**config.mk**
```make
export PLATFORM = asap7
export DESIGN_NAME = pwm_core_sched
export DESIGN_NICKNAME = d
export VERILOG_FILES = /design/src/rtl/pwm_core_sched.sv
export SDC_FILE = /design/constraint.sdc
export NUM_CORES = 1
export LEC_CHECK = 0
export ABC_AREA = 0
export BUFFER_PORTS_ARGS = -buffer_cell BUFx2_ASAP7_75t_R
export CORE_UTILIZATION = 50
export CORNER = TC
export CTS_BUF_LIST = BUFx16f_ASAP7_75t_R
export DETAILED_ROUTE_END_ITERATION = 10
export GPL_ROUTABILITY_DRIVEN = 0
export GPL_TIMING_DRIVEN = 0
export PLACE_DENSITY = 0.75
export SYNTH_ARGS = -nofsm -noshare
export SYNTH_HDL_FRONTEND = slang
export SYNTH_SLANG_ARGS = --single-unit
```
**constraint.sdc**
```tcl
# times in ps, capacitances in fF
create_clock -name HCLK -period 290 [get_ports HCLK]
set_input_delay 29 -clock HCLK [delete_from_list [all_inputs] [get_ports HCLK]]
set_output_delay 29 -clock HCLK [all_outputs]
set_load 1 [all_outputs]
```
**src/rtl/pwm_core_sched.sv**
```systemverilog
// Round-robin scheduler sharing one gen_pwm HLS core (ap_ctrl_hs) among NCH channel requesters.
// Optional abort of hung transactions is compiled in with PWM_SCHED_TIMEOUT_EN.

module pwm_sched_lane (
    input  logic       HCLK,
    input  logic       HRESET,
    input  logic       ack_set,
    input  logic       wr_en,
    input  logic [7:0] wr_data,
    output logic       ack,
    output logic [7:0] out_q
);
    always_ff @(posedge HCLK) begin
        if (HRESET) begin
            ack   <= 1'b0;
            out_q <= 8'h00;
        end else begin
            ack <= ack_set;
            if (wr_en) out_q <= wr_data;
        end
    end
endmodule

module pwm_core_sched #(
    parameter int NCH         = 4,
    parameter int TIMEOUT_CYC = 1024
) (
    input  logic              HCLK,
    input  logic              HRESET,
    input  logic [NCH-1:0]    ch_req,
    input  logic [NCH*32-1:0] ch_freq,
    input  logic [NCH*32-1:0] ch_duty,
    output logic [NCH-1:0]    ch_ack,
    output logic [NCH*8-1:0]  ch_out,
    output logic              ap_start,
    input  logic              ap_done,
    input  logic              ap_idle,
    input  logic              ap_ready,
    output logic [31:0]       core_freq,
    output logic [31:0]       core_duty,
    input  logic [7:0]        core_out,
    input  logic              core_out_vld,
    output logic              busy,
    output logic              timeout_err
);
    localparam int IW = (NCH > 1) ? $clog2(NCH) : 1;

    if (NCH < 1 || NCH > 16 || TIMEOUT_CYC < 1) begin : g_bad_param
        $error("pwm_core_sched: NCH must be 1..16 and TIMEOUT_CYC >= 1");
    end

    typedef enum logic [1:0] {S_IDLE, S_START, S_WAIT, S_DONE} state_t;

    typedef struct packed {
        logic [31:0] freq;
        logic [31:0] duty;
    } core_req_t;

    state_t    state, state_nxt;
    core_req_t core_q;
    logic [IW-1:0] rr_ptr, sel_q, sel_c, idx;
    logic      found, grant, tmo_hit, done_in, active, cap_in;
    logic [7:0] cap_data, fin_data;
    logic      cap_vld, fin_vld;
    logic [NCH-1:0] lane_wr, lane_ack;

    assign core_freq = core_q.freq;
    assign core_duty = core_q.duty;
    assign active    = (state == S_START) || (state == S_WAIT);
    assign cap_in    = active && core_out_vld;

    // A valid arriving on the same edge that finishes the transaction still wins.
    assign fin_vld  = cap_in | cap_vld;
    assign fin_data = cap_in ? core_out : cap_data;

    // First requester after the last-served channel, wrapping.
    always_comb begin
        sel_c = rr_ptr;
        found = 1'b0;
        idx   = rr_ptr;
        for (int k = 1; k <= NCH; k++) begin
            idx = IW'((int'(rr_ptr) + k) % NCH);
            if (!found && ch_req[idx]) begin
                sel_c = idx;
                found = 1'b1;
            end
        end
    end

`ifdef PWM_SCHED_TIMEOUT_EN
    localparam int TW = $clog2(TIMEOUT_CYC + 1);
    logic [TW-1:0] tmo_cnt;
`endif

    always_comb begin
        state_nxt = state;
        grant     = 1'b0;
        tmo_hit   = 1'b0;
        case (state)
            S_IDLE: begin
                if (|ch_req && ap_idle) begin
                    grant     = 1'b1;
                    state_nxt = S_START;
                end
            end
            S_START: begin
                if (ap_ready && ap_done) state_nxt = S_DONE;
                else if (ap_ready)       state_nxt = S_WAIT;
            end
            S_WAIT: begin
                if (ap_done) state_nxt = S_DONE;
            end
            S_DONE: state_nxt = S_IDLE;
            default: state_nxt = S_IDLE;
        endcase
`ifdef PWM_SCHED_TIMEOUT_EN
        if (active && state_nxt != S_DONE && tmo_cnt == TW'(TIMEOUT_CYC - 1)) begin
            tmo_hit   = 1'b1;
            state_nxt = S_DONE;
        end
`endif
    end

    assign done_in = (state != S_DONE) && (state_nxt == S_DONE);

    always_ff @(posedge HCLK) begin
        if (HRESET) state <= S_IDLE;
        else        state <= state_nxt;
    end

    always_ff @(posedge HCLK) begin
        if (HRESET) begin
            ap_start <= 1'b0;
            busy     <= 1'b0;
            rr_ptr   <= IW'(NCH - 1);
            sel_q    <= '0;
            core_q   <= '0;
            cap_data <= 8'h00;
            cap_vld  <= 1'b0;
        end else begin
            ap_start <= (state_nxt == S_START);
            busy     <= (state_nxt != S_IDLE);
            if (grant) begin
                sel_q       <= sel_c;
                core_q.freq <= ch_freq[32*sel_c +: 32];
                core_q.duty <= ch_duty[32*sel_c +: 32];
                cap_vld     <= 1'b0;
            end else if (cap_in) begin
                cap_data <= core_out;
                cap_vld  <= 1'b1;
            end
            if (state == S_DONE) rr_ptr <= sel_q;
        end
    end

`ifdef PWM_SCHED_TIMEOUT_EN
    always_ff @(posedge HCLK) begin
        if (HRESET) begin
            tmo_cnt     <= '0;
            timeout_err <= 1'b0;
        end else begin
            if (grant)       tmo_cnt <= '0;
            else if (active) tmo_cnt <= tmo_cnt + TW'(1);
            if (tmo_hit) timeout_err <= 1'b1;
        end
    end
`else
    assign timeout_err = 1'b0;
`endif

    // Ack and result land together, both visible during the DONE cycle.
    for (genvar i = 0; i < NCH; i++) begin : g_lane
        assign lane_ack[i] = done_in && (sel_q == IW'(i));
        assign lane_wr[i]  = lane_ack[i] && !tmo_hit && fin_vld;

        pwm_sched_lane u_lane (
            .HCLK    (HCLK),
            .HRESET  (HRESET),
            .ack_set (lane_ack[i]),
            .wr_en   (lane_wr[i]),
            .wr_data (fin_data),
            .ack     (ch_ack[i]),
            .out_q   (ch_out[8*i +: 8])
        );
    end

endmodule

```
**asap7_excerpts/config.mk**
```make
# From asap7/config.mk (excerpt)
# The design's config.mk overrides what is set with ?=.
export DONT_USE_CELLS          = *x1p*_ASAP7* *xp*_ASAP7*
export DONT_USE_CELLS          += SDF* ICG*
export IO_PLACER_H             ?= M4
export IO_PLACER_V             ?= M5
export PLACE_DENSITY ?= 0.60
export MIN_ROUTING_LAYER       ?= M2
export MIN_CLK_ROUTING_LAYER   ?= M4
export MAX_ROUTING_LAYER       ?= M7
```
**asap7_excerpts/tech.lef**
```lef
# From asap7/lef/asap7_tech_1x_201209.lef (excerpt)
LAYER M2
  TYPE ROUTING ;
  DIRECTION HORIZONTAL ;
  WIDTH 0.018 ;
  PITCH 0.045 0.036 ;
END M2
LAYER M3
  TYPE ROUTING ;
  DIRECTION VERTICAL ;
  PITCH 0.036 ;
  WIDTH 0.018 ;
END M3
LAYER M4
  TYPE ROUTING ;
  DIRECTION HORIZONTAL ;
  PITCH 0.048 ;
  WIDTH 0.024 ;
END M4
LAYER M5
  TYPE ROUTING ;
  DIRECTION VERTICAL ;
  PITCH 0.048 ;
  WIDTH 0.024 ;
END M5
LAYER M6
  TYPE ROUTING ;
  DIRECTION HORIZONTAL ;
  PITCH 0.064 ;
  WIDTH 0.032 ;
END M6
LAYER M7
  TYPE ROUTING ;
  DIRECTION VERTICAL ;
  PITCH 0.064 ;
  WIDTH 0.032 ;
  TYPE ROUTING ;
  DIRECTION VERTICAL ;
END M7
# From asap7/lef/asap7sc7p5t_28_R_1x_220121a.lef (excerpt)
SITE asap7sc7p5t
  CLASS CORE ;
  SIZE 0.054 BY 0.270 ;
END asap7sc7p5t
```
**asap7_excerpts/setRC.tcl**
```tcl
# From asap7/setRC.tcl (excerpt)
# Resistance in kohm and capacitance in fF, per um of wire. Final timing uses extracted values instead.
set_layer_rc -layer M2 -resistance 4.62311E-02 -capacitance 1.84542E-01
set_layer_rc -layer M3 -resistance 3.63251E-02 -capacitance 1.53955E-01
set_layer_rc -layer M4 -resistance 2.03083E-02 -capacitance 1.89434E-01
set_layer_rc -layer M5 -resistance 1.93005E-02 -capacitance 1.71593E-01
set_layer_rc -layer M6 -resistance 1.18619E-02 -capacitance 1.76146E-01
set_layer_rc -layer M7 -resistance 1.25311E-02 -capacitance 1.47030E-01
set_wire_rc -signal -resistance 3.23151E-02 -capacitance 1.73323E-01
set_wire_rc -clock -resistance 5.13971E-02 -capacitance 1.44549E-01
```
**asap7_excerpts/cells.lib**
```liberty
/* Parts of the Liberty data used for synthesis and timing (excerpt, values as in the source). It
   holds, for a selection of cell families, the type with the most total area after synthesis (run
   1). Some cells of the worst setup path after synthesis (run 1) are included. Some of that path's
   arcs have their delay table, with only the index points near the path's slews and loads. Where
   several tables fit an arc's edges, the slowest sets its delay; tables that set no delay on this
   path are left out. Further tables are examples, with their first few index points only. Units and
   nominal conditions, the same in each file, are given once. Everything else is left out. */
/* asap7/lib/NLDM/asap7sc7p5t_AO_RVT_TT_nldm_211120.lib.gz */
library (asap7sc7p5t_AO_RVT_TT_nldm_211120) {
  delay_model : table_lookup;
  capacitive_load_unit (1,ff);
  leakage_power_unit : "1pW";
  time_unit : "1ps";
  voltage_unit : "1V";
  nom_temperature : 25;
  nom_voltage : 0.7;
  operating_conditions (PVT_0P7V_25C) {
    process : 1;
    temperature : 25;
    voltage : 0.7;
  }
  lu_table_template (delay_template_7x7_x1) {
    variable_1 : input_net_transition;
    variable_2 : total_output_net_capacitance;
  }
  cell (AO31x2_ASAP7_75t_R) {
    area : 0.23328;
    leakage_power () {
      value : 216.797;
    }
    pin (Y) {
      direction : output;
      function : "(A1 * A2 * A3) + (B)";
      max_capacitance : 92.16;
      timing () {
        related_pin : "A2";
        timing_sense : positive_unate;
        timing_type : combinational;
        cell_rise (delay_template_7x7_x1) {
          index_1 ("20, 40, 80");
          index_2 ("1.44, 2.88");
          values ( \
            "24.5437, 28.2019", \
            "28.5188, 32.259", \
            "34.3577, 38.1391" \
          );
        }
      }
    }
    pin (A1) {
      direction : input;
      capacitance : 1.10756;
      rise_capacitance : 1.09548;
      fall_capacitance : 1.10756;
    }
    pin (A2) {
      direction : input;
      capacitance : 1.03094;
      rise_capacitance : 1.03094;
      fall_capacitance : 1.02899;
    }
    pin (A3) {
      direction : input;
      capacitance : 1.02065;
      rise_capacitance : 1.02065;
      fall_capacitance : 1.01781;
    }
    pin (B) {
      direction : input;
      capacitance : 0.911775;
      rise_capacitance : 0.911775;
      fall_capacitance : 0.910546;
    }
  }
}
/* asap7/lib/NLDM/asap7sc7p5t_INVBUF_RVT_TT_nldm_220122.lib.gz */
library (asap7sc7p5t_INVBUF_RVT_TT_nldm_211120) {
  lu_table_template (delay_template_7x7_x1) {
    variable_1 : input_net_transition;
    variable_2 : total_output_net_capacitance;
  }
  cell (BUFx2_ASAP7_75t_R) {
    area : 0.0729;
    pin (Y) {
      direction : output;
      function : "A";
      max_capacitance : 92.16;
      timing () {
        related_pin : "A";
        timing_sense : positive_unate;
        timing_type : combinational;
        cell_rise (delay_template_7x7_x1) {
          index_1 ("10, 20, 40");
          index_2 ("2.88, 5.76, 11.52, 23.04");
          values ( \
            "22.2233, 28.3809, 39.8884, 62.7182", \
            "25.515, 31.5351, 43.0399, 65.9169", \
            "31.04, 37.1229, 48.6769, 71.4952" \
          );
        }
      }
    }
    pin (A) {
      direction : input;
      capacitance : 0.534279;
      rise_capacitance : 0.534279;
      fall_capacitance : 0.53423;
    }
  }
  cell (BUFx3_ASAP7_75t_R) {
    area : 0.08748;
    pin (Y) {
      direction : output;
      function : "A";
      max_capacitance : 92.16;
      timing () {
        related_pin : "A";
        timing_sense : positive_unate;
        timing_type : combinational;
        cell_rise (delay_template_7x7_x1) {
          index_1 ("20, 40");
          index_2 ("2.88, 5.76, 11.52");
          values ( \
            "22.7706, 26.961, 34.7612", \
            "28.069, 32.3295, 40.228" \
          );
        }
      }
    }
    pin (A) {
      direction : input;
      capacitance : 0.62959;
      rise_capacitance : 0.62959;
      fall_capacitance : 0.629566;
    }
  }
}
/* asap7/lib/NLDM/asap7sc7p5t_OA_RVT_TT_nldm_211120.lib.gz */
library (asap7sc7p5t_OA_RVT_TT_nldm_211120) {
  lu_table_template (delay_template_7x7_x1) {
    variable_1 : input_net_transition;
    variable_2 : total_output_net_capacitance;
  }
  cell (OAI21x1_ASAP7_75t_R) {
    area : 0.11664;
    pin (Y) {
      direction : output;
      function : "(!A1 * !A2) + (!B)";
      max_capacitance : 46.08;
      timing () {
        related_pin : "B";
        timing_sense : negative_unate;
        timing_type : combinational;
        when : "(!A1 * A2)";
        cell_fall (delay_template_7x7_x1) {
          index_1 ("20, 40");
          index_2 ("0.72, 1.44, 2.88");
          values ( \
            "12.418, 15.0063, 19.373", \
            "15.9785, 19.4435, 25.0625" \
          );
        }
      }
    }
    pin (A1) {
      direction : input;
      capacitance : 1.1124;
      rise_capacitance : 1.1124;
      fall_capacitance : 1.09705;
    }
    pin (A2) {
      direction : input;
      capacitance : 0.952497;
      rise_capacitance : 0.952497;
      fall_capacitance : 0.952422;
    }
    pin (B) {
      direction : input;
      capacitance : 1.25069;
      rise_capacitance : 1.24855;
      fall_capacitance : 1.25069;
    }
  }
}
/* asap7/lib/NLDM/asap7sc7p5t_SEQ_RVT_TT_nldm_220123.lib */
library (asap7sc7p5t_SEQ_RVT_TT_nldm_220123) {
  lu_table_template (delay_template_7x7) {
    variable_1 : input_net_transition;
    variable_2 : total_output_net_capacitance;
  }
  cell (DFFHQNx1_ASAP7_75t_R) {
    area : 0.2916;
    leakage_power () {
      value : 229.737;
    }
    pin (QN) {
      direction : output;
      function : "IQN";
      max_capacitance : 46.08;
      timing () {
        related_pin : "CLK";
        timing_sense : non_unate;
        timing_type : rising_edge;
        cell_fall (delay_template_7x7) {
          index_1 ("5, 10");
          index_2 ("2.88, 5.76");
          values ( \
            "58.9449, 71.3712", \
            "60.6831, 73.1098" \
          );
        }
      }
    }
    pin (CLK) {
      direction : input;
      capacitance : 0.474736;
      rise_capacitance : 0.474467;
      fall_capacitance : 0.474736;
    }
    pin (D) {
      direction : input;
      capacitance : 0.558822;
      rise_capacitance : 0.558822;
      fall_capacitance : 0.555706;
    }
    ff (IQN,IQNN) {
      clocked_on : "CLK";
      next_state : "!D";
    }
  }
}
/* asap7/lib/NLDM/asap7sc7p5t_SIMPLE_RVT_TT_nldm_211120.lib.gz */
library (asap7sc7p5t_SIMPLE_RVT_TT_nldm_211120) {
  lu_table_template (delay_template_7x7_x1) {
    variable_1 : input_net_transition;
    variable_2 : total_output_net_capacitance;
  }
  power_lut_template (power_template_7x7_x1) {
    variable_1 : input_transition_time;
    variable_2 : total_output_net_capacitance;
  }
  cell (AND2x2_ASAP7_75t_R) {
    area : 0.08748;
    leakage_power () {
      value : 149.786;
    }
    pin (Y) {
      direction : output;
      function : "(A * B)";
      max_capacitance : 92.16;
      internal_power () {
        related_pin : "B";
        rise_power (power_template_7x7_x1) {
          index_1 ("5, 10, 20");
          index_2 ("1.44, 2.88, 5.76");
          values ( \
            "0.175097, 0.183024, 0.191141", \
            "0.171715, 0.179555, 0.187858", \
            "0.165623, 0.170173, 0.177414" \
          );
        }
      }
    }
    pin (A) {
      direction : input;
      capacitance : 0.483326;
      rise_capacitance : 0.483326;
      fall_capacitance : 0.470103;
    }
    pin (B) {
      direction : input;
      capacitance : 0.526322;
      rise_capacitance : 0.526025;
      fall_capacitance : 0.526322;
    }
  }
  cell (NAND2x2_ASAP7_75t_R) {
    area : 0.1458;
    pin (Y) {
      direction : output;
      function : "(!A) + (!B)";
      max_capacitance : 92.16;
      timing () {
        related_pin : "A";
        timing_sense : negative_unate;
        timing_type : combinational;
        cell_rise (delay_template_7x7_x1) {
          index_1 ("40, 80");
          index_2 ("1.44, 2.88, 5.76");
          values ( \
            "21.1904, 25.2834, 32.0861", \
            "28.903, 34.6813, 43.8463" \
          );
        }
      }
    }
    pin (A) {
      direction : input;
      capacitance : 1.92205;
      rise_capacitance : 1.92205;
      fall_capacitance : 1.84754;
    }
    pin (B) {
      direction : input;
      capacitance : 2.03952;
      rise_capacitance : 2.03814;
      fall_capacitance : 2.03952;
    }
  }
}
```
Yosys cells after proc, flatten, opt, wreduce, memory -nomap -nowiden
Cells that the tools add are included.

Register bits after elaboration: 117. Input port bits: 274. Output and inout bits: 103. Word-level logic and storage cells: 84.

$add $sub $neg: 4. Magnitude comparators: 4. Equality and inequality tests: 9. Shift-type cells: 2. Mux-type cells: 23. Bitwise gates (word level): 1. Reductions and logical operators: 24.

Operators by type and width (number): 128-bit by 8-bit variable part select with 32-bit output (2); 2-bit two-way mux (8); 1-bit logical AND (15); 2-bit by 3-bit less-than comparator with 1-bit output, second input constant (4); 2-bit equality test, second input constant (5); 1-bit two-way mux (9); 1-bit binary-select mux with 2-bit select (4); 8-bit two-way mux (1); 2-bit one-hot mux with 4 select lines (1); 2-bit by 1-bit equality test with 1-bit output, second input constant (3); 2-bit by 1-bit adder with 2-bit output, second input constant (2); 2-bit adder, second input constant (2); 2-bit zero test (2); 4-bit OR reduction (1); 1-bit zero test (3); 2-bit inequality test, second input constant (1); 2-bit nonzero test (1); 2-bit OR reduction (1); 1-bit logical OR (1); 1-bit bitwise OR (1).

Depth between registers and ports, before layout
Gate-level depths: netlist (run 1).

Depth after elaboration: 14. Depth in mapped cells: 7. Depth with buffers taken out: 5.

By module
From an unflattened synthesis (run 1), not the netlist that was laid out.

Cells, all modules: 1405. Area, all modules: 173.575 µm².

Modules (own cells, without submodules): pwm_core_sched (instances 1, cells each 1225, area an instance 150.597 µm², seq. area each 23.620 µm²); pwm_sched_lane (instances 4, cells each 45, area an instance 5.745 µm², seq. area each 2.624 µm²).

Worst setup path after synthesis (run 1)
Ideal clock, no wire load.

Path type: reg-to-reg. Start point: reg rr_ptr[0]. End point: reg core_q (netlist bit core_duty[13]). Library setup time: 20.1 ps. Arrival time: 256.1 ps. Data required time: 269.9 ps. Path slack: 13.9 ps. Cell stages (with the launch flop): 8. Path buffers: 2. Clock period less this slack: 276.1 ps. Path through: DFFHQNx1 -> NAND2x2 -> OAI21x1 -> NAND2x1 -> BUFx3 -> BUFx2 -> AO31x2 -> AO222x2.

Longest elaborated chain between the ends: 14. Elaborated cells on any way between the ends: 26. Classes of those cells: add/sub (4); shift (1); mux (15); reduce/logical (6).

RTL lines: from (decl) (RTL line 61) `logic [IW-1:0] rr_ptr, sel_q, sel_c, idx;`; from (signal assigned) (RTL line 135) `rr_ptr <= IW'(NCH - 1);`; from (signal assigned) (RTL line 152) `if (state == S_DONE) rr_ptr <= sel_q;`; 2-bit by 1-bit adder with 2-bit output (RTL line 82) `idx = IW'((int'(rr_ptr) + k) % NCH);`; 1-bit binary-select mux with 2-bit select (RTL line 83) `if (!found && ch_req[idx]) begin`; 1-bit two-way mux (implied by the code) (RTL line 83); 1-bit two-way mux (RTL line 83); 1-bit zero test (RTL line 83); 1-bit logical AND (RTL line 83); 1-bit two-way mux (RTL line 83); 1-bit zero test (RTL line 83); 1-bit logical AND (RTL line 83); 1-bit two-way mux (RTL line 83); 1-bit zero test (RTL line 83); 1-bit logical AND (RTL line 83); 2-bit two-way mux * (RTL line 83); 128-bit by 8-bit variable part select with 32-bit output * (RTL line 146) `core_q.duty <= ch_duty[32*sel_c +: 32];`; to (decl) (RTL line 60) `core_req_t core_q;`.

Mark *: on every way between the ends. The rest lies on a longest branch, timed or not. The select of a mux whose other input is x is not followed. A chain may end at the register's enable or synchronous reset.

Worst setup path after layout (run 1)
Start point: reg rr_ptr[0]. End point: reg core_q (netlist bit core_freq[23]).

Longest elaborated chain between the ends: 14. Elaborated cells on any way between the ends: 26. Classes of those cells: add/sub (4); shift (1); mux (15); reduce/logical (6).

RTL lines: 2-bit by 1-bit adder with 2-bit output (RTL line 82); 1-bit binary-select mux with 2-bit select (RTL line 83); 1-bit two-way mux (implied by the code) (RTL line 83); 1-bit two-way mux (RTL line 83); 1-bit zero test (RTL line 83); 1-bit logical AND (RTL line 83); 1-bit two-way mux (RTL line 83); 1-bit zero test (RTL line 83); 1-bit logical AND (RTL line 83); 1-bit two-way mux (RTL line 83); 1-bit zero test (RTL line 83); 1-bit logical AND (RTL line 83); 2-bit two-way mux * (RTL line 83); 128-bit by 8-bit variable part select with 32-bit output * (RTL line 145) `core_q.freq <= ch_freq[32*sel_c +: 32];`.

Marked as above.

Use of the excerpt's cells after synthesis (run 1)
Instances and area: AND2x2 (number 391, area 34.205 µm²); DFFHQNx1 (number 117, area 34.117 µm²); AO31x2 (number 128, area 29.860 µm²); BUFx2 (number 148, area 10.789 µm²); BUFx3 (number 18, area 1.575 µm²); OAI21x1 (number 3, area 0.350 µm²); NAND2x2 (number 2, area 0.292 µm²); other types (27) (number 604, area 63.525 µm²); all cells (number 1411, area 174.712 µm²).

Worst setup path after synthesis (run 1), arc by arc
Ideal clock, no wire load.

Path type: reg-to-reg. Clock arrival at the launching flip-flop: 0.0 ps.

Arc by arc: DFFHQNx1 (timing arc CLK -> QN, edge in and out rise -> fall, input slew 0.0 ps, fanout 4, load capacitance 5.48 fF, cell delay 68.4 ps, output arrival 68.4 ps); NAND2x2 (timing arc A -> Y, edge in and out fall -> rise, input slew 51.3 ps, fanout 2, load capacitance 2.50 fF, cell delay 26.7 ps, output arrival 95.1 ps); OAI21x1 (timing arc B -> Y, edge in and out rise -> fall, input slew 27.7 ps, fanout 3, load capacitance 2.82 fF, cell delay 21.4 ps, output arrival 116.5 ps); NAND2x1 (timing arc B -> Y, edge in and out fall -> rise, input slew 26.1 ps, fanout 3, load capacitance 1.79 fF, cell delay 20.1 ps, output arrival 136.6 ps); BUFx3 (timing arc A -> Y, edge in and out rise -> rise, input slew 24.7 ps, fanout 10, load capacitance 5.34 fF, cell delay 27.6 ps, output arrival 164.2 ps); BUFx2 (timing arc A -> Y, edge in and out rise -> rise, input slew 20.1 ps, fanout 10, load capacitance 10.31 fF, cell delay 40.6 ps, output arrival 204.8 ps); AO31x2 (timing arc A2 -> Y, edge in and out rise -> rise, input slew 48.6 ps, fanout 1, load capacitance 0.50 fF, cell delay 27.3 ps, output arrival 232.2 ps); AO222x2 (timing arc B2 -> Y, edge in and out rise -> rise, input slew 9.6 ps, fanout 1, load capacitance 0.56 fF, cell delay 23.9 ps, output arrival 256.1 ps).

Arrival time: 256.1 ps. Data required time: 269.9 ps. Path slack: 13.9 ps.

==> impl_metrics.env, run 1 <==
export IMPL_status="finished with violations"
export IMPL_failed_checks="negative setup slack"
export IMPL_comb_power_share_pct=33.2
export IMPL_intPower_mw=1.37
export IMPL_fp_dieW_um=20.7
export IMPL_cts_tree="done"
export IMPL_hold_path_startpoint="core_out[5]"
export IMPL_mostFrequentLayoutCell="BUFx2"
export IMPL_final_hold_violation_count=0
export IMPL_drv_max_cap_violation_count=0
export IMPL_switching_power_uw=585
export IMPL_synth_top_area_share_pct=19.6
export IMPL_cp_start_kind="flip-flop"
export IMPL_worst_voltage_drop_across_the_vdd_grid_mv=4.98
export IMPL_route_detailed_drc=0
export IMPL_dpl_instance_area_um2=206
export IMPL_synth_net_count=1685
export IMPL_layoutNonFillerInstCount=1959
export IMPL_ctsLongestPathBuffers=2
export IMPL_cts_htree_levels=4
export IMPL_placeableCoreArea_um2=342
export IMPL_reg2regPathDepth=7
export IMPL_routed_wl_mm=5.01
export IMPL_cts_hold_repair_buffers=0
export IMPL_top_post_synthesis_cells_by_area="AND2x2, DFFHQNx1, AO31x2"
export IMPL_cp_startpoint="rr_ptr[0]"
export IMPL_num_rows=68
export IMPL_clock_skew_ps=7.23
export IMPL_grt_pass1_wl_mm=7.41
export IMPL_fin_tns_setup_ps=-2.79
export IMPL_timing_final_ws_setup_ps=-1.18
export IMPL_yosys_cell_types_count=34
export IMPL_clk_insertion_delay_late_ps=62
export IMPL_power_mw=1.96
export IMPL_worst_r2r_start="rr_ptr[0]"
export IMPL_fin_hold_ws_ps=13.0
export IMPL_global_route_overflow_total=0
export IMPL_leakage_nw=208
export IMPL_powerDensity_mw_per_mm2=9010
export IMPL_synth_area_leader_cell="AND2x2"
export IMPL_finalWorstPathRequiredPeriod_ps=291
export IMPL_timing_hold_worst_class="input port to flip-flop"
export IMPL_vias_after_detailed_routing=15200
export IMPL_syn_area_um2=175
export IMPL_hpwlAfterDp_mm=3.96
export IMPL_tritoncts_num_buffers=17
export IMPL_stdcell_area_um2=217
export IMPL_wire_per_inst_um=2.56
export IMPL_synth_seq_area_share_pct=19.5
export IMPL_grt_start_max_net_pins=20
export IMPL_routed_via_density=7.77
export IMPL_finalNetCount=2084
export IMPL_start_util_pct=51.1
export IMPL_die_area_um2=428
export IMPL_cts_root_buf="BUFx16f"
export IMPL_antenna_cells_inserted=0
export IMPL_drt_pass1_iter_count=5
export IMPL_setup_viol_count_final=4
export IMPL_critPathRequiredTime_ps=341
export IMPL_synth_area_per_cell_um2=0.124
export IMPL_ant_nets=0
export IMPL_final_layout_size_suffix_gt1_share_pct=67.4
export IMPL_placedCellCount=1920
export IMPL_ys_warnings_count=1
export IMPL_endpoint_kind="flip-flop"
export IMPL_dr_first_iter_drc_count=358
export IMPL_cts_reportedPaths_clkPinSlew_ps=11
export IMPL_port_buffers=373
export IMPL_layout_cells_most_common_list="BUFx2, AND2x2, AND3x1"
export IMPL_grt_util_all_layers_pct=13.7
export IMPL_floorplan_io_pins=377
export IMPL_max_slew_margin_rel_pct=72.0
export IMPL_holdPathStages=2
export IMPL_fin_crit_sh_pct=100
export IMPL_worst_path_max_fanout=10
export IMPL_chipHeight_um=20.7
export IMPL_grt_pass1_vias=13900
export IMPL_finalMaxSlewViolations=0
export IMPL_crit_type="flip-flop to flip-flop"
export IMPL_worstMarginPinSlew_ps=89.7
export IMPL_areaGrowthSynthToFinish_pct=24.5
export IMPL_clock_sinks=117
export IMPL_instance_count_of_the_mapped_netlist=1411
export IMPL_max_clock_freq_ghz=3.43
export IMPL_postSynthRegisterBits=117
export IMPL_grt_setup_unrepaired="yes"
export IMPL_netSwitchingFraction_pct=29.9
export IMPL_power_share_clock_pct=38.4
export IMPL_power_sequential_fraction_pct=28.3
export IMPL_arrival_ps=342
-- synth_stat cells (all sizes together) --
| cell | instances |
|---|---|
| OA21 | 1 |
| INV | 121 |
| OAI22 | 1 |
| OA22 | 1 |
| DFFHQN | 117 |
| AO221 | 128 |
| NAND2 | 6 |
| NAND3 | 4 |
| AOI21 | 1 |
| NOR2 | 35 |
| OR4 | 1 |
| AND4 | 32 |
| AO31 | 128 |
| OA211 | 9 |
| AND3 | 136 |
| AO32 | 1 |
| BUF | 175 |
| AND2 | 392 |
| XOR2 | 1 |
| OAI21 | 3 |
| TIELO | 1 |
| OR3 | 3 |
| AO222 | 64 |
| OR2 | 1 |
| AO21 | 49 |
-- metal layers --
| layer | up-vias | global-route usage, % | wire [um] |
|---|---|---|---|
| M2 | 7982 | 30.5 | 1840 |
| M4 | 229 | 5.44 | 618 |
| M1 | 5924 | - | - |
| M5 | 0 | 5.70 | 318 |
| M7 | - | 0 | 0 |
| M3 | 1085 | 25.7 | 2240 |
| M6 | 0 | 0 | 0 |
-- flip-flops by register name, indices dropped and copies added, names as in the netlist --
name	flops
g_lane.u_lane.ack	4
core_freq	32
busy	1
core_duty	32
rr_ptr	2
ap_start	1
sel_q	2
cap_vld	1
g_lane.u_lane.out_q	32
cap_data	8
state	2
-- cells by family (layout without fill, tap and decap cells) --
family	after synthesis	after routing	synth area share [%]
DFF	117	117	19.5
AOI/OAI and AO/OA	386	386	38.1
other	1	1	0.0250
and+or+nand+nor	610	610	31.4
buffers and inverters	296	708	10.9
xor gates and xnor gates	1	1	0.0918
-- area by class of cell --
cell class	instances	area [um^2]
Buffer	172	16.5
Tie cell	1	0.0437
Timing Repair Buffer	383	28.1
Fill cell	1844	125
Inverter	121	5.32
Multi-Input combinational cell	997	122
Clock inverter	13	1.74
Clock buffer	19	6.09
Sequential cell	117	34.1
Tap cell	136	3.97
-- stage by stage --
| stage | utilization [%] | setup WS [ps] |
|---|---|---|
| global placement | 60.2 | -35.7 |
| global route | 63.6 | -5.47 |
| finish | 63.6 | -1.18 |
| CTS | 63.1 | -0.341 |
| floorplan | - | 13.9 |
| detailed placement | 60.2 | -35.7 |
-- timing repair --
action | in CTS | in global routing
gates resized for setup | 99 | 56
endpoints found under the setup margin | 95 | 93
setup buffers | 4 | 6
pin swaps | 3 | 3
-- power by group through the flow --
stage	Clock, mW	Combinational [mW]	Sequential [mW]
after floorplan	0	0.464	0.567
after global placement	0	0.625	0.568
after detailed placement	0	0.631	0.568
after CTS	0.757	0.641	0.556
after global routing	0.775	0.675	0.556
final	0.752	0.651	0.555
-- worst paths after layout --
path                         to  slack [ps]
setup / recovery  core_freq[23]          -1
hold / removal      cap_data[5]          13
setup reg to reg  core_freq[23]          -1
hold reg to reg         cap_vld          54
-- critical path: stages (launching register included) --
cell and delay [ps]:
DFFHQNx2 76, NAND2x2 21, OAI21x1 21, BUFx6f 28, BUFx3 30, AO221x1 36
AO31x2 24, AO222x2 41
(Power assumes the default switching activity.)
==> run 2, diff against run 1 <==
--- a/config.mk
+++ b/config.mk
@@ -7,13 +7,13 @@
 export LEC_CHECK = 0
 export ABC_AREA = 0
 export BUFFER_PORTS_ARGS = -buffer_cell BUFx2_ASAP7_75t_R
-export CORE_UTILIZATION = 50
+export CORE_UTILIZATION = 30
 export CORNER = TC
 export CTS_BUF_LIST = BUFx16f_ASAP7_75t_R
 export DETAILED_ROUTE_END_ITERATION = 10
 export GPL_ROUTABILITY_DRIVEN = 0
 export GPL_TIMING_DRIVEN = 0
-export PLACE_DENSITY = 0.75
+export PLACE_DENSITY = 0.5
 export SYNTH_ARGS = -nofsm -noshare
 export SYNTH_HDL_FRONTEND = slang
 export SYNTH_SLANG_ARGS = --single-unit
==> run 2 against run 1 <==
The run still ends with negative setup slack unresolved; via count down 0.55%; core utilization fell by 25 points; sequential share of layout area fell by 0.21 points; non-clock buffer count grew 3; final cell count grew 2.3%; sequential power is essentially flat; clock power shrank 2%; wire length rose by 18%; count of clock-buffer cells in the layout decreased by 2; worst hold slack got worse by 3.0 ps; highest routed layer is now M7.
==> impl_metrics.env, run 2 (synthesis results as in run 1) <==
export IMPL_grt_setup_unrepaired="yes"
export IMPL_max_slew_margin_rel_pct=72.1
export IMPL_cts_htree_levels=4
export IMPL_ctsLongestPathBuffers=2
export IMPL_clk_insertion_delay_late_ps=67
export IMPL_num_rows=89
export IMPL_worst_r2r_start="rr_ptr[0]"
export IMPL_finalMaxSlewViolations=0
export IMPL_worst_path_max_fanout=10
export IMPL_grt_pass1_vias=14300
export IMPL_crit_type="flip-flop to flip-flop"
export IMPL_fp_dieW_um=26.1
export IMPL_clock_sinks=117
export IMPL_failed_checks="negative setup slack"
export IMPL_endpoint_kind="flip-flop"
export IMPL_leakage_nw=208
export IMPL_stdcell_area_um2=220
export IMPL_max_clock_freq_ghz=3.24
export IMPL_cts_tree="done"
export IMPL_ant_nets=0
export IMPL_cts_reportedPaths_clkPinSlew_ps=13
export IMPL_fin_tns_setup_ps=-469
export IMPL_setup_viol_count_final=60
export IMPL_worstMarginPinSlew_ps=89.3
export IMPL_antenna_cells_inserted=0
export IMPL_vias_after_detailed_routing=15100
export IMPL_worst_voltage_drop_across_the_vdd_grid_mv=5.36
export IMPL_global_route_overflow_total=0
export IMPL_status="finished with violations"
export IMPL_start_util_pct=30.2
export IMPL_dpl_instance_area_um2=207
export IMPL_final_hold_violation_count=0
export IMPL_dr_first_iter_drc_count=370
export IMPL_powerDensity_mw_per_mm2=8850
export IMPL_grt_pass1_wl_mm=8.42
export IMPL_layout_cells_most_common_list="BUFx2, AND2x2, AND3x1"
export IMPL_cp_startpoint="rr_ptr[0]"
export IMPL_final_layout_size_suffix_gt1_share_pct=67.5
export IMPL_clock_skew_ps=12.4
export IMPL_mostFrequentLayoutCell="BUFx2"
export IMPL_cp_start_kind="flip-flop"
export IMPL_path_cells="NAND2x2 > OAI21x1 > BUFx6f > BUFx3 > AO221x1 > AO31x2 > AO222x2"
export IMPL_floorplan_io_pins=377
export IMPL_wire_per_inst_um=2.95
export IMPL_tritoncts_num_buffers=17
export IMPL_timing_final_ws_setup_ps=-18.7
export IMPL_timing_hold_worst_class="input port to flip-flop"
export IMPL_routed_via_density=7.55
export IMPL_grt_util_all_layers_pct=10.3
export IMPL_areaGrowthSynthToFinish_pct=26.2
export IMPL_postLayoutCoreUtil_pct=38.1
export IMPL_drt_pass1_iter_count=4
export IMPL_drv_max_cap_violation_count=0
export IMPL_chipHeight_um=26.1
export IMPL_critical_path_max_stage_delay_ps=76
export IMPL_critPathRequiredTime_ps=342
export IMPL_power_mw=1.95
export IMPL_routed_wl_mm=5.91
export IMPL_port_buffers=373
export IMPL_fin_crit_sh_pct=106
export IMPL_die_area_um2=683
export IMPL_placeableCoreArea_um2=579
export IMPL_reg2regPathDepth=7
export IMPL_hpwlAfterDp_mm=4.65
export IMPL_slowest_stage="DFFHQNx2"
export IMPL_cts_root_buf="BUFx16f"
export IMPL_finalNetCount=2087
export IMPL_arrival_ps=361
export IMPL_fin_hold_ws_ps=9.96
export IMPL_route_detailed_drc=0
export IMPL_worst_r2r_setup_slack_ps=-19
export IMPL_holdPathStages=2
export IMPL_grt_start_max_net_pins=20
export IMPL_finalWorstPathRequiredPeriod_ps=309
export IMPL_hold_path_startpoint="core_out[3]"
==> run 2: cell count changes in the layout (fill, tap and decap cells not counted), sizes merged <==
cell / before / now
INV: 132 / 127
BUF: 574 / 575
CKINVDC: 2 / 9
==> run 2: repair_timing <==
| item | 4_1_cts | 5_1_grt |
|---|---|---|
| setup buffers | 5 | 11 |
| endpoints found under the setup margin | 92 | 96 |
| hold buffers | 0 | 0 |
| pin swaps | 1 | 2 |
| gates cloned | 0 | 0 |
| gates resized for setup | 128 | 25 |
==> run 2: power breakdown <==
group          leakage (nW)  switching (mW)  internal [mW]
combinational           171           0.300          0.359
sequential             26.0          0.0126          0.542
clock                  10.7           0.303          0.435
==> run 2: per-layer routing <==
layer  GRT usage, %  wire length, um
M7                0                4
M6                0                0
M5             4.53              379
M4             4.00              498
M3             19.9             2680
M2             22.3             2350
==> run 2: critical path: cells and delay by family, from the launching register on <==
kind,cells,cell delay (ps)
AO/OA/AOI/OAI,4,128
flip-flops,1,76
buffers and inverters,2,61
AND/OR/NAND/NOR,1,21
==> run 2: path summary, 6_finish.rpt <==
path	end
worst max-delay path	core_freq[24]
worst min-delay path	cap_data[3]
worst max register to register	core_freq[24]
worst min register to register	cap_vld
==> run 2: stage by stage <==
stage          setup slack, ps  cells
6_report                 -18.7   2004
5_1_grt                  -23.1   2004
4_1_cts                  -5.36   1997
3_5_place_dp             -37.8   1962
3_3_place_gp             -36.6   1962
2_1_floorplan             13.9   1411
==> run 2: area by class of cell <==
cell class | count | area [um^2]
plain buffers | 169 | 16.6
clock buffers | 17 | 5.45
clock inverters | 15 | 3.53
fillers | 2936 | 358
inverters | 121 | 5.34
multi-input cells | 997 | 122
flip-flops and latches | 117 | 34.1
well taps | 178 | 5.19
tie cells | 1 | 0.0437
repair buffers | 389 | 28.6
==> run 3, diff against run 2 <==
--- a/config.mk
+++ b/config.mk
@@ -14,6 +14,7 @@
 export GPL_ROUTABILITY_DRIVEN = 0
 export GPL_TIMING_DRIVEN = 0
 export PLACE_DENSITY = 0.5
+export REMOVE_ABC_BUFFERS = 1
 export SYNTH_ARGS = -nofsm -noshare
 export SYNTH_HDL_FRONTEND = slang
 export SYNTH_SLANG_ARGS = --single-unit
==> run 3 against run 2 <==
The flow still finishes with violations (negative setup slack); non-clock buffer count grew 48; sequential share of layout area shrank 1.6 points; clock power grew 8.7%; clock skew shrank 1.3 ps; design area grew 12%; combinational power grew 17%; sequential power is essentially flat; critical path depth shrank 3; count of clock-buffer cells in the layout grew 4; core utilization grew 4.5 points; first-iteration DRC count grew 22%; final cell count grew 3.2%; critical path type is now input port to flip-flop; critical endpoint is now core_freq[3].
==> impl_metrics.env, run 3 (synthesis results as in run 1) <==
export IMPL_fp_dieW_um=26.1
export IMPL_route_detailed_drc=0
export IMPL_hpwlAfterDp_mm=4.03
export IMPL_switching_power_uw=637
export IMPL_ctsLongestPathBuffers=2
export IMPL_grt_setup_unrepaired="yes"
export IMPL_clock_skew_ps=11.2
export IMPL_antenna_cells_inserted=0
export IMPL_finalWorstPathRequiredPeriod_ps=345
export IMPL_cts_hold_repair_buffers=0
export IMPL_cp_start_kind="input port"
export IMPL_final_hold_violation_count=0
export IMPL_grt_start_max_net_pins=66
export IMPL_intPower_mw=1.49
export IMPL_power_share_clock_pct=37.6
export IMPL_leakage_nw=276
export IMPL_max_slew_margin_rel_pct=16.0
export IMPL_worst_path_max_fanout=65
export IMPL_power_sequential_fraction_pct=26.1
export IMPL_drt_pass1_iter_count=4
export IMPL_grt_pass1_vias=15000
export IMPL_drv_max_cap_violation_count=0
export IMPL_areaGrowthSynthToFinish_pct=41.0
export IMPL_status="finished with violations"
export IMPL_mostFrequentLayoutCell="AND2x2"
export IMPL_start_util_pct=30.2
export IMPL_hold_path_startpoint="core_out[7]"
export IMPL_comb_power_share_pct=36.3
export IMPL_layoutNonFillerInstCount=2068
export IMPL_setup_viol_count_final=64
export IMPL_dpl_instance_area_um2=207
export IMPL_placedCellCount=1854
export IMPL_cts_reportedPaths_clkPinSlew_ps=11
export IMPL_layout_cells_most_common_list="AND2x2, BUFx2, AND3x1"
export IMPL_fillCellCount=2865
export IMPL_routed_wl_mm=6.97
export IMPL_grt_pass1_wl_mm=9.47
export IMPL_fin_hold_ws_ps=10.8
export IMPL_num_rows=89
export IMPL_wire_per_inst_um=3.37
export IMPL_finalMaxSlewViolations=0
export IMPL_floorplan_io_pins=377
export IMPL_worst_voltage_drop_across_the_vdd_grid_mv=5.32
export IMPL_arrival_ps=391
export IMPL_crit_type="input port to flip-flop"
export IMPL_chipHeight_um=26.1
export IMPL_dr_first_iter_drc_count=450
export IMPL_worstSetupEndpoint="core_freq[3]"
export IMPL_max_clock_freq_ghz=2.90
export IMPL_clock_sinks=117
export IMPL_worst_r2r_setup_slack_ps=-43
export IMPL_failed_checks="negative setup slack"
export IMPL_r2r_end="core_freq[4]"
export IMPL_grt_util_all_layers_pct=11.7
export IMPL_cts_root_buf="BUFx16f"
export IMPL_fin_crit_sh_pct=119
export IMPL_timing_final_ws_setup_ps=-54.6
export IMPL_endpoint_kind="flip-flop"
export IMPL_reg2regPathDepth=11
export IMPL_netSwitchingFraction_pct=29.9
export IMPL_die_area_um2=683
export IMPL_worstMarginPinSlew_ps=269
export IMPL_global_route_overflow_total=0
export IMPL_cts_htree_levels=4
export IMPL_worst_r2r_start="rr_ptr[0]"
export IMPL_timing_hold_worst_class="input port to flip-flop"
export IMPL_vias_after_detailed_routing=16700
export IMPL_cts_tree="done"
export IMPL_stdcell_area_um2=246
export IMPL_final_layout_size_suffix_gt1_share_pct=68.9
export IMPL_critPathRequiredTime_ps=337
export IMPL_tritoncts_num_buffers=17
export IMPL_clk_insertion_delay_late_ps=64
export IMPL_finalNetCount=2151
export IMPL_powerDensity_mw_per_mm2=8650
export IMPL_port_buffers=375
export IMPL_ant_nets=0
export IMPL_placeableCoreArea_um2=579
export IMPL_routed_via_density=8.07
export IMPL_cp_startpoint="HRESET"
## run 3: cell count changes in the layout (fill, tap and decap cells not counted), moves of 4 or more
cell          previous run  this run
BUFx16f                 17        30
BUFx2                  435       377
BUFx3                   73        55
BUFx6f                  27        60
AND2x4                   1         7
AND2x6                   0         4
INVx6                    0         5
BUFx4f                  20        14
CKINVDCx5p33             6         1
BUFx8                    0         6
BUFx10                   0         6
BUFx12f                  3        73
## run 3: per-stage QoR
step	setup WS (ps)	util, %	TNS [ps]	power, mW
floorplan	-1124	-	-74262	0.999
global placement	-1814	33.5	-120298	1.19
detailed placement	-246	35.7	-15247	1.20
CTS	-34.4	41.1	-1811	2.11
global route	-56.1	42.6	-2592	2.19
finish	-54.6	42.6	-2277	2.13
## run 3: power groups by stage
stage                     logic (mW)  clock network (mW)  registers, mW
after floorplan                0.430                   0          0.570
after global placement         0.620                   0          0.573
after detailed placement       0.634                   0          0.570
after CTS                      0.743               0.809          0.556
after global routing           0.803               0.830          0.557
final                          0.774               0.802          0.555
## run 3: worst min path at each step
stage	end	cells past startpoint	slack [ps]
final	cap_data[7]	2	11
after global routing	cap_data[7]	2	5
after CTS	cap_data[7]	2	4
after detailed placement	cap_vld	1	54
after global placement	cap_vld	1	53
after floorplan	rr_ptr[0]	1	35
## run 3: routing by layer
layer	GRT usage, %	wire (um)	vias to the layer above
M1	-	-	6078
M2	25.2	2600	9160
M3	22.8	3200	1186
M4	5.76	823	267
M5	3.68	336	4
M6	0	0	0
M7	0	0	-
## run 3: final cells by class
type | instances | area, um^2 | area share (%)
multi-input combinational | 1011 | 124 | 50.3
timing repair buffer | 606 | 68.7 | 27.9
sequential | 117 | 34.2 | 13.9
clock buffer | 21 | 6.74 | 2.73
inverter | 121 | 6.04 | 2.45
tap | 178 | 5.19 | 2.11
clock inverter | 11 | 1.20 | 0.485
timing repair inverter | 2 | 0.233 | 0.0947
tie | 1 | 0.0437 | 0.0178
## run 3: worst max-delay path, stage by stage
cell and delay (ps):
BUFx2 90, INVx2 60, AND2x4 55, AO222x2 75
## run 3: timing repair
| item | CTS | global route |
|---|---|---|
| endpoints found under the setup margin | 104 | 96 |
| pin swaps | 58 | 42 |
| hold endpoints to repair | 0 | 0 |
| setup buffers | 80 | 36 |
| cloned | 50 | 21 |
| gates resized for setup | 151 | 78 |
